This design was run with modified .lib files in place of the original ASAP7 PDK's. Gate delays, capacitances and power were changed (see the excerpt below), so these are not the results of the original ASAP7. The PDK's .lef, .gds and wire RC files are unchanged.

`src/rtl/ldpc_pkg.sv`:
```
// Shared types, default sizing and width helpers for the LDPC encoder sequencer.
package ldpc_pkg;

  typedef enum logic [2:0] {
    ST_IDLE,
    ST_ACCUM,
    ST_DRAIN,
    ST_SOLVE,
    ST_OUT
  } state_t;

  localparam int DEF_NUM_Z         = 3;
  localparam int DEF_NUM_INFO_BLKS = 20;
  localparam int DEF_NUM_PAR_BLKS  = 4;
  localparam int DEF_ROM_LAT       = 1;

  // Never return a zero width, even for single-entry ranges.
  function automatic int clog2_min1(input int v);
    return (v <= 1) ? 1 : $clog2(v);
  endfunction

  function automatic int rom_addr_w(input int nz, input int ni, input int np);
    return clog2_min1(nz * (ni + np));
  endfunction

  function automatic int z_idx_w(input int nz);
    return clog2_min1(nz);
  endfunction

endpackage

```
`src/rtl/onehot_to_idx.sv`:
```
// One-hot to binary index encoder; valid is high only for exactly one set bit.
module onehot_to_idx #(
  parameter int W  = 3,
  parameter int IW = 2
) (
  input  logic [W-1:0]  onehot,
  output logic [IW-1:0] idx,
  output logic          valid
);

  always_comb begin
    idx = '0;
    for (int i = 0; i < W; i++)
      if (onehot[i]) idx = idx | IW'(i);
  end

  assign valid = (onehot != '0) && ((onehot & (onehot - W'(1))) == '0);

endmodule

```
`src/rtl/ldpc_enc_sequencer.sv`:
```
// Control sequencer for a QC-LDPC encoder: accumulates info blocks through the
// shift ROM, runs the parity solve steps, then streams the parity blocks out.
module ldpc_enc_sequencer
  import ldpc_pkg::*;
#(
  parameter int NUM_Z         = DEF_NUM_Z,
  parameter int NUM_INFO_BLKS = DEF_NUM_INFO_BLKS,
  parameter int NUM_PAR_BLKS  = DEF_NUM_PAR_BLKS,
  parameter int ROM_LAT       = DEF_ROM_LAT
) (
  input  logic                                                   CLK,
  input  logic                                                   rst_n,
  input  logic                                                   start,
  input  logic [NUM_Z-1:0]                                       req_z,
  input  logic                                                   blk_valid,
  output logic                                                   blk_ready,
  output logic [rom_addr_w(NUM_Z, NUM_INFO_BLKS, NUM_PAR_BLKS)-1:0] rom_addr,
  output logic [z_idx_w(NUM_Z)-1:0]                              z_idx,
  output logic                                                   acc_clr,
  output logic                                                   acc_en,
  output logic                                                   solve_en,
  output logic [clog2_min1(NUM_PAR_BLKS)-1:0]                    solve_step,
  output logic                                                   par_valid,
  input  logic                                                   par_ready,
  output logic [clog2_min1(NUM_PAR_BLKS)-1:0]                    par_idx,
  output logic                                                   busy,
  output logic                                                   done,
  output logic                                                   cfg_err
);

  localparam int AW   = rom_addr_w(NUM_Z, NUM_INFO_BLKS, NUM_PAR_BLKS);
  localparam int ZW   = z_idx_w(NUM_Z);
  localparam int SW   = clog2_min1(NUM_PAR_BLKS);
  localparam int CW   = clog2_min1(NUM_INFO_BLKS);
  localparam int BLKS = NUM_INFO_BLKS + NUM_PAR_BLKS;

  state_t          state;
  logic [CW-1:0]   col;
  logic [ZW-1:0]   z_dec;
  logic            z_ok;
  logic            in_idle;
  logic            accept;
  logic            start_ok;
  logic [ROM_LAT:0] vld_pipe;
  int              addr_i;

  onehot_to_idx #(.W(NUM_Z), .IW(ZW)) u_z_dec (
    .onehot (req_z),
    .idx    (z_dec),
    .valid  (z_ok)
  );

  assign in_idle  = (state == ST_IDLE);
  assign accept   = (state == ST_ACCUM) & blk_valid;
  assign start_ok = in_idle & start & z_ok;

  always_ff @(posedge CLK or negedge rst_n) begin
    if (!rst_n) begin
      state      <= ST_IDLE;
      col        <= '0;
      solve_step <= '0;
      par_idx    <= '0;
      z_idx      <= '0;
    end else begin
      case (state)
        ST_IDLE: begin
          if (start_ok) begin
            z_idx      <= z_dec;
            col        <= '0;
            solve_step <= '0;
            par_idx    <= '0;
            state      <= ST_ACCUM;
          end
        end
        ST_ACCUM: begin
          if (accept) begin
            if (col == CW'(NUM_INFO_BLKS - 1))
              state <= (ROM_LAT == 0) ? ST_SOLVE : ST_DRAIN;
            else
              col <= col + 1'b1;
          end
        end
        // One cycle covers the single legal nonzero ROM latency.
        ST_DRAIN: state <= ST_SOLVE;
        ST_SOLVE: begin
          if (solve_step == SW'(NUM_PAR_BLKS - 1))
            state <= ST_OUT;
          else
            solve_step <= solve_step + 1'b1;
        end
        ST_OUT: begin
          if (par_ready) begin
            if (par_idx == SW'(NUM_PAR_BLKS - 1))
              state <= ST_IDLE;
            else
              par_idx <= par_idx + 1'b1;
          end
        end
        default: state <= ST_IDLE;
      endcase
    end
  end

  // acc_en trails each accept by the ROM read latency.
  generate
    if (ROM_LAT == 0) begin : g_nolat
      assign vld_pipe = accept;
    end else begin : g_lat
      logic [ROM_LAT:1] vld_q;
      always_ff @(posedge CLK or negedge rst_n) begin
        if (!rst_n) begin
          vld_q <= '0;
        end else begin
          vld_q[1] <= accept;
          for (int i = 2; i <= ROM_LAT; i++) vld_q[i] <= vld_q[i-1];
        end
      end
      assign vld_pipe = {vld_q, accept};
    end
  endgenerate

  always_comb begin
    addr_i = int'(z_idx) * BLKS;
    if (state == ST_SOLVE) addr_i = addr_i + NUM_INFO_BLKS + int'(solve_step);
    else                   addr_i = addr_i + int'(col);
    rom_addr = AW'(addr_i);
  end

  // Start-cycle pulses are gated so a held start cannot leak out during reset.
  assign acc_clr   = rst_n & start_ok;
  assign cfg_err   = rst_n & in_idle & start & ~z_ok;
  assign acc_en    = vld_pipe[ROM_LAT];
  assign blk_ready = (state == ST_ACCUM);
  assign solve_en  = (state == ST_SOLVE);
  assign par_valid = (state == ST_OUT);
  assign busy      = ~in_idle;
  assign done      = par_valid & par_ready & (par_idx == SW'(NUM_PAR_BLKS - 1));

endmodule

```
`config.mk`:
```
export PLATFORM = asap7
export DESIGN_NAME = ldpc_enc_sequencer
export DESIGN_NICKNAME = d
export VERILOG_FILES = /design/src/rtl/ldpc_pkg.sv /design/src/rtl/onehot_to_idx.sv /design/src/rtl/ldpc_enc_sequencer.sv
export SDC_FILE = /design/constraint.sdc
export NUM_CORES = 1
export LEC_CHECK = 0
export BUFFER_PORTS_ARGS = -buffer_cell BUFx4_ASAP7_75t_R
export CORE_MARGIN = 1
export CORE_UTILIZATION = 35
export CORNER = WC
export DETAILED_ROUTE_END_ITERATION = 7
export GPL_ROUTABILITY_DRIVEN = 0
export SETUP_SLACK_MARGIN = 5.0
export SYNTH_ARGS = -nofsm -noshare
export SYNTH_HDL_FRONTEND = slang
export SYNTH_SLANG_ARGS = --single-unit
export TNS_END_PERCENT = 100
export WC_NLDM_LIB_FILES = /design/modified/asap7sc7p5t_AO_RVT_SS_nldm_211120.lib /design/modified/asap7sc7p5t_INVBUF_RVT_SS_nldm_220122.lib /design/modified/asap7sc7p5t_OA_RVT_SS_nldm_211120.lib /design/modified/asap7sc7p5t_SIMPLE_RVT_SS_nldm_211120.lib /design/modified/asap7sc7p5t_SEQ_RVT_SS_nldm_220123.lib
```
`constraint.sdc`:
```
# times in ps, capacitances in fF
create_clock -name CLK -period 600 [get_ports CLK]
set_input_delay 90 -clock CLK [delete_from_list [all_inputs] [get_ports CLK]]
set_output_delay 90 -clock CLK [all_outputs]
set_load 3 [all_outputs]
```
`asap7_excerpts/config.mk`:
```
# Excerpt of asap7/config.mk
# The design's config.mk overrides what is set with ?=.
export DONT_USE_CELLS          = *x1p*_ASAP7* *xp*_ASAP7*
export DONT_USE_CELLS          += SDF* ICG*
export IO_PLACER_H             ?= M4
export IO_PLACER_V             ?= M5
export PLACE_DENSITY ?= 0.60
export MIN_ROUTING_LAYER       ?= M2
export MIN_CLK_ROUTING_LAYER   ?= M4
export MAX_ROUTING_LAYER       ?= M7
```
`asap7_excerpts/tech.lef`:
```
# Excerpt of asap7/lef/asap7_tech_1x_201209.lef
LAYER M2
  TYPE ROUTING ;
  DIRECTION HORIZONTAL ;
  WIDTH 0.018 ;
  PITCH 0.045 0.036 ;
END M2
LAYER M3
  TYPE ROUTING ;
  DIRECTION VERTICAL ;
  PITCH 0.036 ;
  WIDTH 0.018 ;
END M3
LAYER M4
  TYPE ROUTING ;
  DIRECTION HORIZONTAL ;
  PITCH 0.048 ;
  WIDTH 0.024 ;
END M4
LAYER M5
  TYPE ROUTING ;
  DIRECTION VERTICAL ;
  PITCH 0.048 ;
  WIDTH 0.024 ;
END M5
LAYER M6
  TYPE ROUTING ;
  DIRECTION HORIZONTAL ;
  PITCH 0.064 ;
  WIDTH 0.032 ;
END M6
LAYER M7
  TYPE ROUTING ;
  DIRECTION VERTICAL ;
  PITCH 0.064 ;
  WIDTH 0.032 ;
  TYPE ROUTING ;
  DIRECTION VERTICAL ;
END M7
# Excerpt of asap7/lef/asap7sc7p5t_28_R_1x_220121a.lef
SITE asap7sc7p5t
  CLASS CORE ;
  SIZE 0.054 BY 0.270 ;
END asap7sc7p5t
```
`asap7_excerpts/setRC.tcl`:
```
# Excerpt of asap7/setRC.tcl
# kohm/um and fF/um, for estimates until the routed wires are extracted.
set_layer_rc -layer M2 -resistance 4.62311E-02 -capacitance 1.84542E-01
set_layer_rc -layer M3 -resistance 3.63251E-02 -capacitance 1.53955E-01
set_layer_rc -layer M4 -resistance 2.03083E-02 -capacitance 1.89434E-01
set_layer_rc -layer M5 -resistance 1.93005E-02 -capacitance 1.71593E-01
set_layer_rc -layer M6 -resistance 1.18619E-02 -capacitance 1.76146E-01
set_layer_rc -layer M7 -resistance 1.25311E-02 -capacitance 1.47030E-01
set_wire_rc -signal -resistance 3.23151E-02 -capacitance 1.73323E-01
set_wire_rc -clock -resistance 5.13971E-02 -capacitance 1.44549E-01
```
`asap7_excerpts/modified/cells.lib`:
```
/* Modified .lib (not the original ASAP7 values) */
/* Excerpt of the modified library that the flow read. It holds, for a selection of cell families,
   the type with the most instances after synthesis. It also covers part of the worst setup path
   after layout. Some of that path's arcs have their delay table, with only the index points near
   the path's slews and loads. Of an arc's conditions, only those that set its delay on the path are
   kept. The other tables are samples, cut to their first index points. Units and nominal
   conditions, the same in each file, are given once. Other cells, attributes and tables are
   omitted. */
/* /design/modified/asap7sc7p5t_AO_RVT_SS_nldm_211120.lib (modified) */
library (asap7sc7p5t_AO_RVT_SS_nldm_211120) {
  delay_model : table_lookup;
  capacitive_load_unit (1,ff);
  leakage_power_unit : "1pW";
  time_unit : "1ps";
  voltage_unit : "1V";
  nom_voltage : 0.63;
  lu_table_template (delay_template_7x7_x1) {
    variable_1 : input_net_transition;
    variable_2 : total_output_net_capacitance;
  }
  power_lut_template (power_template_7x7_x1) {
    variable_1 : input_transition_time;
    variable_2 : total_output_net_capacitance;
  }
  cell (AO21x1_ASAP7_75t_R) {
    area : 0.08748;
    leakage_power () {
      value : 925.431;
    }
    pin (Y) {
      direction : output;
      function : "(A1 * A2) + (B)";
      timing () {
        related_pin : "B";
        timing_sense : positive_unate;
        timing_type : combinational;
        when : "(!A1 * A2)";
        cell_rise (delay_template_7x7_x1) {
          index_1 ("10, 20, 40");
          index_2 ("0.72, 1.44");
          values ( \
            "24.9187, 30.6347", \
            "29.0042, 34.7151", \
            "35.5851, 41.3771" \
          );
        }
      }
      internal_power () {
        related_pin : "B";
        when : "(!A1 * !A2)";
        rise_power (power_template_7x7_x1) {
          index_1 ("5, 10, 20");
          index_2 ("0.72, 1.44, 2.88");
          values ( \
            "0.0941268, 0.0972146, 0.0995744", \
            "0.0914003, 0.0946076, 0.0971904", \
            "0.0863873, 0.0892251, 0.0924384" \
          );
        }
      }
    }
    pin (A1) {
      direction : input;
      capacitance : 0.540231;
      rise_capacitance : 0.540231;
      fall_capacitance : 0.532413;
    }
    pin (A2) {
      direction : input;
      capacitance : 0.554665;
      rise_capacitance : 0.554415;
      fall_capacitance : 0.554665;
    }
    pin (B) {
      direction : input;
      capacitance : 0.555598;
      rise_capacitance : 0.551608;
      fall_capacitance : 0.555598;
    }
  }
}
/* /design/modified/asap7sc7p5t_INVBUF_RVT_SS_nldm_220122.lib (modified) */
library (asap7sc7p5t_INVBUF_RVT_SS_nldm_211120) {
  lu_table_template (delay_template_7x7_x1) {
    variable_1 : input_net_transition;
    variable_2 : total_output_net_capacitance;
  }
  cell (BUFx2_ASAP7_75t_R) {
    area : 0.0729;
    leakage_power () {
      value : 1357.85;
    }
    pin (Y) {
      direction : output;
      function : "A";
    }
    pin (A) {
      direction : input;
      capacitance : 0.511565;
      rise_capacitance : 0.511565;
      fall_capacitance : 0.511439;
    }
  }
  cell (BUFx4_ASAP7_75t_R) {
    area : 0.10206;
    pin (Y) {
      direction : output;
      function : "A";
      timing () {
        related_pin : "A";
        timing_sense : positive_unate;
        timing_type : combinational;
        cell_rise (delay_template_7x7_x1) {
          index_1 ("20, 40, 80");
          index_2 ("2.88, 5.76, 11.52");
          values ( \
            "29.5473, 34.0907, 41.9135", \
            "35.3851, 39.9004, 47.7199", \
            "45.4539, 50.0652, 57.8908" \
          );
        }
      }
    }
    pin (A) {
      direction : input;
      capacitance : 0.516499;
      rise_capacitance : 0.516499;
      fall_capacitance : 0.515741;
    }
  }
  cell (INVx1_ASAP7_75t_R) {
    area : 0.04374;
    leakage_power () {
      value : 558.655;
    }
    pin (Y) {
      direction : output;
      function : "!A";
      timing () {
        related_pin : "A";
        timing_sense : negative_unate;
        timing_type : combinational;
        cell_rise (delay_template_7x7_x1) {
          index_1 ("5, 10");
          index_2 ("0.72, 1.44");
          values ( \
            "7.2533, 10.675", \
            "8.54502, 11.9903" \
          );
        }
      }
    }
    pin (A) {
      direction : input;
      capacitance : 0.61928;
      rise_capacitance : 0.61928;
      fall_capacitance : 0.61858;
    }
  }
}
/* /design/modified/asap7sc7p5t_OA_RVT_SS_nldm_211120.lib (modified) */
library (asap7sc7p5t_OA_RVT_SS_nldm_211120) {
  lu_table_template (delay_template_7x7_x1) {
    variable_1 : input_net_transition;
    variable_2 : total_output_net_capacitance;
  }
  cell (OAI21x1_ASAP7_75t_R) {
    area : 0.11664;
    leakage_power () {
      value : 1088.25;
    }
    pin (Y) {
      direction : output;
      function : "(!A1 * !A2) + (!B)";
      timing () {
        related_pin : "A1";
        timing_sense : negative_unate;
        timing_type : combinational;
        cell_rise (delay_template_7x7_x1) {
          index_1 ("5, 10");
          index_2 ("0.72, 1.44, 2.88");
          values ( \
            "10.2762, 13.456, 19.718", \
            "11.2356, 14.4003, 20.7073" \
          );
        }
      }
    }
    pin (A1) {
      direction : input;
      capacitance : 0.945981;
      rise_capacitance : 0.945981;
      fall_capacitance : 0.937002;
    }
    pin (A2) {
      direction : input;
      capacitance : 0.804418;
      rise_capacitance : 0.804418;
      fall_capacitance : 0.802699;
    }
    pin (B) {
      direction : input;
      capacitance : 1.07416;
      rise_capacitance : 1.07331;
      fall_capacitance : 1.07416;
    }
  }
}
/* /design/modified/asap7sc7p5t_SIMPLE_RVT_SS_nldm_211120.lib (modified) */
library (asap7sc7p5t_SIMPLE_RVT_SS_nldm_211120) {
  lu_table_template (delay_template_7x7_x1) {
    variable_1 : input_net_transition;
    variable_2 : total_output_net_capacitance;
  }
  power_lut_template (power_template_7x7_x1) {
    variable_1 : input_transition_time;
    variable_2 : total_output_net_capacitance;
  }
  cell (AND3x1_ASAP7_75t_R) {
    area : 0.08748;
    leakage_power () {
      value : 1085.62;
    }
    pin (Y) {
      direction : output;
      function : "(A * B * C)";
      timing () {
        related_pin : "C";
        timing_sense : positive_unate;
        timing_type : combinational;
        cell_rise (delay_template_7x7_x1) {
          index_1 ("80, 160");
          index_2 ("0.72, 1.44, 2.88");
          values ( \
            "57.2829, 64.613, 77.3126", \
            "68.5696, 76.2428, 89.189" \
          );
        }
      }
      internal_power () {
        related_pin : "C";
        rise_power (power_template_7x7_x1) {
          index_1 ("5, 10, 20");
          index_2 ("0.72, 1.44");
          values ( \
            "0.0823864, 0.0854479", \
            "0.0804203, 0.0834138", \
            "0.0776815, 0.0804854" \
          );
        }
      }
    }
    pin (A) {
      direction : input;
      capacitance : 0.641942;
      rise_capacitance : 0.640044;
      fall_capacitance : 0.641942;
    }
    pin (B) {
      direction : input;
      capacitance : 0.598026;
      rise_capacitance : 0.598026;
      fall_capacitance : 0.587321;
    }
    pin (C) {
      direction : input;
      capacitance : 0.597101;
      rise_capacitance : 0.597101;
      fall_capacitance : 0.584328;
    }
  }
  cell (FAx1_ASAP7_75t_R) {
    area : 0.20412;
    leakage_power () {
      value : 2011.85;
    }
    pin (CON) {
      direction : output;
      function : "(!A * !B) + (!A * !CI) + (!B * !CI)";
      timing () {
        related_pin : "A";
        timing_sense : negative_unate;
        timing_type : combinational;
        when : "(B * !CI)";
        cell_rise (delay_template_7x7_x1) {
          index_1 ("20, 40");
          index_2 ("0.72, 1.44, 2.88");
          values ( \
            "39.4456, 50.3811, 71.9571", \
            "45.7224, 56.6667, 78.287" \
          );
        }
      }
    }
    pin (SN) {
      direction : output;
      function : "(A * B * !CI) + (A * !B * CI) + (!A * B * CI) + (!A * !B * !CI)";
    }
    pin (A) {
      direction : input;
      capacitance : 1.59735;
      rise_capacitance : 1.59735;
      fall_capacitance : 1.59421;
    }
    pin (B) {
      direction : input;
      capacitance : 1.74778;
      rise_capacitance : 1.74681;
      fall_capacitance : 1.74778;
    }
    pin (CI) {
      direction : input;
      capacitance : 1.32629;
      rise_capacitance : 1.32192;
      fall_capacitance : 1.32629;
    }
  }
  cell (NAND2x1_ASAP7_75t_R) {
    area : 0.08748;
    leakage_power () {
      value : 1030.1;
    }
    pin (Y) {
      direction : output;
      function : "(!A) + (!B)";
      timing () {
        related_pin : "A";
        timing_sense : negative_unate;
        timing_type : combinational;
        cell_rise (delay_template_7x7_x1) {
          index_1 ("5, 10, 20");
          index_2 ("0.72, 1.44");
          values ( \
            "14.7943, 19.4853", \
            "16.4193, 21.1507", \
            "19.9158, 24.6184" \
          );
        }
      }
    }
    pin (A) {
      direction : input;
      capacitance : 0.952646;
      rise_capacitance : 0.952646;
      fall_capacitance : 0.919193;
    }
    pin (B) {
      direction : input;
      capacitance : 0.952177;
      rise_capacitance : 0.952083;
      fall_capacitance : 0.952177;
    }
  }
  cell (NOR2x1_ASAP7_75t_R) {
    area : 0.08748;
    leakage_power () {
      value : 1460.73;
    }
    pin (Y) {
      direction : output;
      function : "(!A * !B)";
      timing () {
        related_pin : "A";
        timing_sense : negative_unate;
        timing_type : combinational;
        cell_rise (delay_template_7x7_x1) {
          index_1 ("5, 10");
          index_2 ("0.72, 1.44, 2.88");
          values ( \
            "9.34295, 12.4585, 18.6216", \
            "10.4365, 13.5751, 19.7636" \
          );
        }
      }
    }
    pin (A) {
      direction : input;
      capacitance : 1.12825;
      rise_capacitance : 1.09571;
      fall_capacitance : 1.12825;
    }
    pin (B) {
      direction : input;
      capacitance : 1.14678;
      rise_capacitance : 1.14678;
      fall_capacitance : 1.14472;
    }
  }
  cell (OR3x1_ASAP7_75t_R) {
    area : 0.08748;
    leakage_power () {
      value : 1189.72;
    }
    pin (Y) {
      direction : output;
      function : "(A) + (B) + (C)";
      timing () {
        related_pin : "A";
        timing_sense : positive_unate;
        timing_type : combinational;
        cell_rise (delay_template_7x7_x1) {
          index_1 ("5, 10");
          index_2 ("0.72, 1.44");
          values ( \
            "14.0531, 17.6132", \
            "15.3271, 18.9047" \
          );
        }
      }
    }
    pin (A) {
      direction : input;
      capacitance : 0.576638;
      rise_capacitance : 0.576638;
      fall_capacitance : 0.575861;
    }
    pin (B) {
      direction : input;
      capacitance : 0.536448;
      rise_capacitance : 0.529524;
      fall_capacitance : 0.536448;
    }
    pin (C) {
      direction : input;
      capacitance : 0.536995;
      rise_capacitance : 0.527614;
      fall_capacitance : 0.536995;
    }
  }
  cell (TIEHIx1_ASAP7_75t_R) {
    area : 0.04374;
    leakage_power () {
      value : 0.654542;
    }
    pin (H) {
      direction : output;
      function : "1";
    }
  }
  cell (XOR2x2_ASAP7_75t_R) {
    area : 0.16038;
    leakage_power () {
      value : 3258.61;
    }
    pin (Y) {
      direction : output;
      function : "(A * !B) + (!A * B)";
      timing () {
        related_pin : "A";
        timing_sense : positive_unate;
        timing_type : combinational;
        when : "!B";
        cell_fall (delay_template_7x7_x1) {
          index_1 ("40, 80, 160");
          index_2 ("1.44, 2.88, 5.76");
          values ( \
            "55.9568, 62.0688, 72.0598", \
            "68.6482, 74.9658, 84.8153", \
            "86.0887, 92.7699, 103.346" \
          );
        }
      }
    }
    pin (A) {
      direction : input;
      capacitance : 0.89809;
      rise_capacitance : 0.830517;
      fall_capacitance : 0.89809;
    }
    pin (B) {
      direction : input;
      capacitance : 0.955225;
      rise_capacitance : 0.955225;
      fall_capacitance : 0.946741;
    }
  }
}
/* /design/modified/asap7sc7p5t_SEQ_RVT_SS_nldm_220123.lib (modified) */
library (asap7sc7p5t_SEQ_RVT_SS_nldm_220123) {
  lu_table_template (delay_template_7x7) {
    variable_1 : input_net_transition;
    variable_2 : total_output_net_capacitance;
  }
  power_lut_template (passive_power_template_7x1) {
    variable_1 : input_transition_time;
  }
  cell (DFFASRHQNx1_ASAP7_75t_R) {
    area : 0.37908;
    leakage_power () {
      value : 2763.03;
    }
    pin (QN) {
      direction : output;
      function : "IQN";
      timing () {
        related_pin : "CLK";
        timing_sense : non_unate;
        timing_type : rising_edge;
        cell_fall (delay_template_7x7) {
          index_1 ("20, 40, 80");
          index_2 ("2.88, 5.76");
          values ( \
            "133.508, 158.573", \
            "141.943, 166.991", \
            "155.428, 180.501" \
          );
        }
      }
    }
    pin (CLK) {
      direction : input;
      capacitance : 0.420963;
      rise_capacitance : 0.420963;
      fall_capacitance : 0.420394;
      internal_power () {
        when : "(!D * !RESETN * !SETN * !QN)";
        rise_power (passive_power_template_7x1) {
          index_1 ("5, 10, 20");
          values ( \
            "0.329015, 0.326579, 0.322719" \
          );
        }
      }
    }
    pin (D) {
      direction : input;
      capacitance : 0.511977;
      rise_capacitance : 0.511977;
      fall_capacitance : 0.506042;
    }
    pin (RESETN) {
      direction : input;
      capacitance : 0.682904;
      rise_capacitance : 0.682904;
      fall_capacitance : 0.680034;
    }
    pin (SETN) {
      direction : input;
      capacitance : 0.995618;
      rise_capacitance : 0.995618;
      fall_capacitance : 0.995123;
    }
    ff (IQN,IQNN) {
      clear : "!SETN";
      clocked_on : "CLK";
      next_state : "!D";
      preset : "!RESETN";
    }
  }
}
```
Results with the modified .lib:
Word level (Yosys, flattened, before mapping) --
Index checks and enable logic that the tools add are counted.
Operators by class: magnitude comparators 0, equal/unequal tests 16, reduce and logical (&&, ||, !) cells 12, add/subtract/negate cells 7, multiply operators 1, multiplexer cells 20, shifts and indexed selects 0, bitwise gates (word level) 12, div/mod/pow operators 0
Operators with widths (count):
- 3-bit 2-to-1 mux | 6
- 5-bit 2-to-1 mux | 3
- 3-bit case mux with 5 select lines | 1
- 2-bit by 1-bit inequality test with 1-bit output, second input constant | 6
- 2-bit 2-to-1 mux | 5
- 5-bit case mux with 2 select lines | 1
- 1-bit AND | 9
- 2-bit case mux with 2 select lines | 2
- 4-bit AND reduction | 2
- 7-bit by 2-bit adder with 7-bit output | 1
- 7-bit by 5-bit adder with 7-bit output | 1
- 7-bit by 5-bit adder with 7-bit output, second input constant | 1
- 7-bit 2-to-1 mux | 1
- 3-bit by 2-bit == test with 1-bit output, second input constant | 2
- 3-bit zero test | 2
- 2-bit inequality test, second input constant | 3
- 6-bit AND reduction | 1
- 2-bit nonzero test | 3
- 5-bit by 1-bit adder with 5-bit output, second input constant | 1
- 5-bit == test, second input constant | 1
- 2-bit by 1-bit adder with 2-bit output, second input constant | 2
- 2-bit == test, second input constant | 2
- 2-bit by 2-bit multiplier with 4-bit output, second input constant | 1
- 3-bit AND | 1
- 9 further kinds | 10
Storage, ports and cells: ROM bits 0, latch bits 0, memories 0, output and inout bits 21, logic and storage cells 74, RAM bits 0, bits in registers 15

Depth between registers and ports, before layout --
depth after elaboration 7, depth in mapped cells 7

Cells and area by module --
From an unflattened synthesis, not the netlist that was laid out.
Unflattened totals: cells, all modules 131, area total of the unflattened synthesis 16.359 um^2
Modules (own cells, without submodules):
- ldpc_enc_sequencer | cells each 126, instances 1, area an instance 15.819 um^2
- onehot_to_idx | cells each 5, instances 1, area an instance 0.539 um^2

Worst setup path before layout --
Ideal clock, no wire load.
path kind reg2out, from register z_idx[1], to output rom_addr[5], setup slack 102.3 ps, arrival 407.7 ps, stages on the path, launching flop included 6, cell sequence DFFASRHQNx1 -> XOR2x2 -> FAx1 -> AND3x1 -> AO21x1 -> AO32x1
On the way: word-level cells in the longest chain between the ends 4, elaborated cells on any way between the ends 5
Ends and longest elaborated chain:
- start, declared | line ldpc_enc_sequencer.sv:18 | output logic [z_idx_w(NUM_Z)-1:0] z_idx,
- start signal, assigned | line ldpc_enc_sequencer.sv:68 | z_idx <= z_dec;
- 2-bit by 2-bit multiplier with 4-bit output * | line ldpc_enc_sequencer.sv:123 | addr_i = int'(z_idx) * BLKS;
- 7-bit by 5-bit adder with 7-bit output | line ldpc_enc_sequencer.sv:124 | if (state == ST_SOLVE) addr_i = addr_i + NUM_INFO_BLKS + int'(solve_step);
- 7-bit by 2-bit adder with 7-bit output | line ldpc_enc_sequencer.sv:124
- 7-bit 2-to-1 mux * | line ldpc_enc_sequencer.sv:124
- end, declared | line ldpc_enc_sequencer.sv:17 | output logic [rom_addr_w(NUM_Z, NUM_INFO_BLKS, NUM_PAR_BLKS)-1:0] rom_addr,
Every way passes the cells marked *; elsewhere a longest branch is shown, timed or not.

Worst setup path after layout --
Ends and elaborated chain as after synthesis.

Cells and area after synthesis, for the excerpt's cell types --
Cells by type:
- INVx1 | count 19, area 0.831 um^2
- DFFASRHQNx1 | count 15, area 5.686 um^2
- AND3x1 | count 12, area 1.050 um^2
- AO21x1 | count 10, area 0.875 um^2
- NOR2x1 | count 10, area 0.875 um^2
- NAND2x1 | count 7, area 0.612 um^2
- OR3x1 | count 6, area 0.525 um^2
- OAI21x1 | count 3, area 0.350 um^2
- BUFx2 | count 3, area 0.219 um^2
- XOR2x2 | count 2, area 0.321 um^2
- FAx1 | count 1, area 0.204 um^2
- TIEHIx1 | count 1, area 0.044 um^2
- other types (21) | count 41, area 5.132 um^2
- total | count 130, area 16.723 um^2

Cell delays on the worst setup path of the routed design --
With extracted wires. A load is pins plus wire; the timer also models wire resistance, so a delay can differ from the table's value at that load.
Start of the path: path kind reg2out, launch clock arrival 47.4 ps
Arc by arc:
- DFFASRHQNx1 | arc CLK->QN, edge in and out rise->fall, wire delay to the input 0.0 ps, input transition 32.8 ps, output load 3.23 fF, cell delay 141.8 ps, arrival at the output 189.2 ps
- XOR2x2 | arc A->Y, edge in and out fall->fall, wire delay to the input 0.2 ps, input transition 78.0 ps, output load 2.36 fF, cell delay 72.0 ps, arrival at the output 261.4 ps
- FAx1 | arc A->CON, edge in and out fall->rise, wire delay to the input 0.2 ps, input transition 27.6 ps, output load 2.28 fF, cell delay 65.4 ps, arrival at the output 327.0 ps
- AND3x1 | arc C->Y, edge in and out rise->rise, wire delay to the input 0.1 ps, input transition 110.7 ps, output load 0.74 fF, cell delay 61.8 ps, arrival at the output 388.9 ps
- AO21x1 | arc B->Y, edge in and out rise->rise, wire delay to the input 0.1 ps, input transition 26.6 ps, output load 0.69 fF, cell delay 30.9 ps, arrival at the output 419.8 ps
- AO32x1 | arc B1->Y, edge in and out rise->rise, wire delay to the input 0.1 ps, input transition 21.1 ps, output load 0.58 fF, cell delay 42.7 ps, arrival at the output 462.6 ps
- BUFx4 | arc A->Y, edge in and out rise->rise, wire delay to the input 0.0 ps, input transition 26.2 ps, output load 3.24 fF, cell delay 31.8 ps, arrival at the output 494.5 ps
At the end point: arrival 494.8 ps, data required time 510.0 ps, setup slack 15.2 ps

Results with the modified .lib:
==> impl_summary.txt <==
----------------------------------------------------
[Floorplan]
  Area of the die ... between 70 and 80 µm²
  Std-Cell Core Area ... 46.3 µm²
  DIE HEIGHT ... 8.91 µm
  Initial cell density of the core ... 36.1%
  Number of placement rows ... 25
  Top Ports ... 29
  Width of the chip ... slightly below 9 µm

[STA]
  Count of final max-slew check failures ... 0
  Final Skew ... 3.42 ps
  Number of failing hold endpoints at the final stage ... 0
  Relative max-transition margin ... just under 60%
  RSZ-0062 raised after global routing ... yes
  Final cycle utilization of the critical path ... 97.5%
  Transition at the pin with the smallest max-transition slack ... 130 ps
  Total Negative Setup Slacks ... 0 ps
  Setup-failing EPs final ... 0
  Final Critical Period ... between 500 and 600 ps
  Fmax ... 1710 MHz

[Setup path]
  Maximum fanout encountered on the critical timing path ... 4
  Register-to-register setup slack ... 149 ps
  RR Startpoint ... state[2]
  Critical Setup Path Class ... flop to primary output
  Worst R2R Path Depth ... 5
  Startpoint Class ... flop
  Reg2Reg Capture Point ... col[3]
  Critical Path Start ... z_idx[1]
  Data arrival at the endpoint of the critical path ... 495 ps
  Critical Path End Type ... primary output
  Worst EP required ... a little over 500 ps

[Routing]
  Pre-antenna DRT Iters ... 2
  DRT Wirelength ... 350 µm
  DR WL/cell ... 1.55 µm
  Violation count after the first detailed-routing iteration ... 29
  Total via count after detailed routing ... around 1,300
  Ratio of routed vias to standard cells ... 5.89
  Antenna Violating Nets Remaining ... 0
  Number of remaining DRC errors ... 0

[Status]
  Outcome ... completed

[Global routing]
  Wire length of the first global-routing pass ... 590 µm
  Vias in the first global route ... 1,284
  Pin count of the biggest net entering global routing ... 18
  Total GRT Usage ... 5.78%
  Global route total overflow ... 0

[Placed design]
  Port-buffer cells ... 28
  Placed Instances ... 220
  Cell Area, Placed ... 21.1 µm²
  Half-perimeter wire length after placement ... 277 µm

[Run]
  Number of maximum-capacitance violations ... 0

[Synth]
  Portion of the post-synthesis area used by sequential elements ... between 30% and 40%
  Yosys cell types ... 33
  Area share of the largest cell type after synthesis ... 34.0%
  Share of async-settable or async-resettable flops after synthesis ... 100%
  Biggest area contributors in the synthesized netlist ... DFFASRHQNx1 34%, AND3x1 6.3%, AO21x1 5.2%
  Cell taking the most area after synthesis ... DFFASRHQNx1
  Most common flop cell mapped by yosys ... DFFASRHQNx1
  Yosys synthesis warning count ... 1
  Synthesized flop and latch total ... 15
  Number of instances in the synthesized netlist ... 130
  Post-Synthesis Mean Instance Area ... around 0.13 µm²
  Synthesized cell area ... between 15 and 20 µm²

[Finish]
  Final-stage net count ... 186
  Multi-input gate area in the final layout ... 9.16 µm²
  Area added between synthesis and finish ... 28.9%
  Fraction of final layout cells sized beyond drive strength 1 ... 36.9%
  Area taken by flip-flops and latches ... 5.69 µm²
  Final Non-Filler Cells ... 226
  Post-layout instance area ... ~22 µm²
  Fill cells ... 270
  # diodes ... 0

[Clocking]
  TritonCTS clock tree ... built
  Number of buffers added by the clock tree synthesis step ... 3
  Clock network latency to the later pin of the worst-skew pair ... 47 ps
  CTS root buf ... BUFx2
  Maximum number of buffers from clock root to sink ... 2
  # hold bufs at CTS ... 0
  Register clock-pin slew on the reported worst setup and hold paths ... 33 ps
  H-tree Lvls ... 1
  Count of clock tree sinks ... 15

[Power and ir drop]
  Total power per unit cell area ... 9650 nW/µm²
  VDD IR max ... ~0.0015 V
  Total power consumption of the routed design ... between 200 and 250 µW
  Static leakage ... 183 nW

[Min path]
  Min-Delay Path Class ... input port to async pin

----------------------------------------------------
[where the power goes]
| part | total (mW) | internal (mW) | switching [mW] |
|---|---|---|---|
| combinational | 0.139 | 0.0736 | 0.0655 |
| sequential | 0.0555 | 0.0478 | 0.00768 |
| clock | 0.0132 | 0.00572 | 0.00752 |
[critical path, cell delays in order, from the launching register on]
cell and delay [ps]:
DFFASRHQNx1 142, XOR2x2 72, FAx1 65, AND3x1 62
AO21x1 31, AO32x1 43, BUFx4 32
[sequential cells by signal (all words and copies together), names as in the netlist]
register,count
z_idx,2
col,5
state,3
par_idx,2
acc_en,1
solve_step,2
[final cells by class]
| cell class | instances | area share (%) |
|---|---|---|
| Clock buffer | 4 | 1.35 |
| Inverter | 21 | 4.67 |
| Multi-Input combinational cell | 87 | 42.5 |
| Sequential cell | 15 | 26.4 |
| Tap cell | 50 | 6.77 |
| Tie cell | 15 | 3.04 |
| Timing Repair Buffer | 34 | 15.3 |
[metal layers]
metal / routed length [µm] / part of all wire (%) / vias to the layer above / global-route usage [%]
M2: 135 / 39 / 742 / 12.1
M4: 25 / 7.1 / 17 / 2.15
M5: 12 / 3.4 / 0 / 1.76
M7: 0 / 0 / - / 0
M6: 0 / 0 / 0 / 0
M1: - / - / 512 / -
M3: 178 / 51 / 61 / 12.0
[logic make-up after synthesis]
logic type | after synthesis | share of synthesized area, %
AND/OR/NAND/NOR | 52 | 30.3
flip-flops | 15 | 34.0
buffers and inverters | 27 | 11.0
other | 1 | 0.262
AO/OA/AOI/OAI | 31 | 20.3
XOR/XNOR | 3 | 2.88
adder cells (fa/ha/maj) | 1 | 1.22
[layout by cell type, fill, tap and decap left out]
cell type / synthesis / routed
AND2x2: 8 / 8
NAND2x1: 7 / 7
FAx1: 1 / 1
INVx6: 1 / 1
AO21x1: 10 / 10
OA21x2: 3 / 3
BUFx4: 0 / 28
OAI21x1: 3 / 3
OA211x2: 2 / 2
AND4x1: 1 / 1
TIEHIx1: 1 / 15
OR5x1: 1 / 1
AOI21x1: 6 / 6
OR3x1: 6 / 6
INVx1: 19 / 19
AO21x2: 1 / 1
XOR2x2: 2 / 2
OR2x2: 1 / 1
DFFASRHQNx1: 15 / 15
AO32x1: 2 / 2
AO221x2: 2 / 2
AND3x4: 3 / 3
BUFx2: 3 / 10
OAI22x1: 1 / 1
AND4x2: 1 / 1
INVx2: 1 / 1
XNOR2x2: 1 / 1
NAND3x1: 1 / 1
NOR2x1: 10 / 10
AO32x2: 1 / 1
AND5x1: 1 / 1
AND3x1: 12 / 12
[repair_timing]
action                     in CTS  in global routing
setup endpoints to repair       0                  1
gates resized for setup         0                  0
setup buffers                   0                  2
[cells in the mapped netlist, types with 2 or more instances]
library cell,number
NAND2x1,7
OA21x2,3
BUFx12f,2
OAI21x1,3
INVx1,19
OR3x1,6
AO221x2,2
NOR2x1,10
AND2x2,8
AO32x1,2
OA211x2,2
AOI21x1,6
AND3x4,3
AO21x1,10
BUFx2,3
DFFASRHQNx1,15
AND3x1,12
XOR2x2,2
[metrics by stage]
stage | hold slack (ps) | utilization [%] | setup WS, ps
final | 27.3 | 46.6 | 15.2
after floorplan | 55.5 | - | 102
after CTS | 26.8 | 46.2 | 8.56
after global placement | 86.1 | 45.6 | 79.1
after global routing | 25.0 | 46.6 | 0.385
after detailed placement | 86.0 | 45.6 | 72.5
[worst max path at each step]
stage                   to  slack [ps]
2_1_floorplan  rom_addr[5]         102
4_1_cts        rom_addr[5]           9
3_5_place_dp   rom_addr[5]          73
3_3_place_gp   rom_addr[5]          79
6_report       rom_addr[5]          15
5_1_grt        rom_addr[5]         0.4
Note: power is estimated with default switching activity, not from simulation.
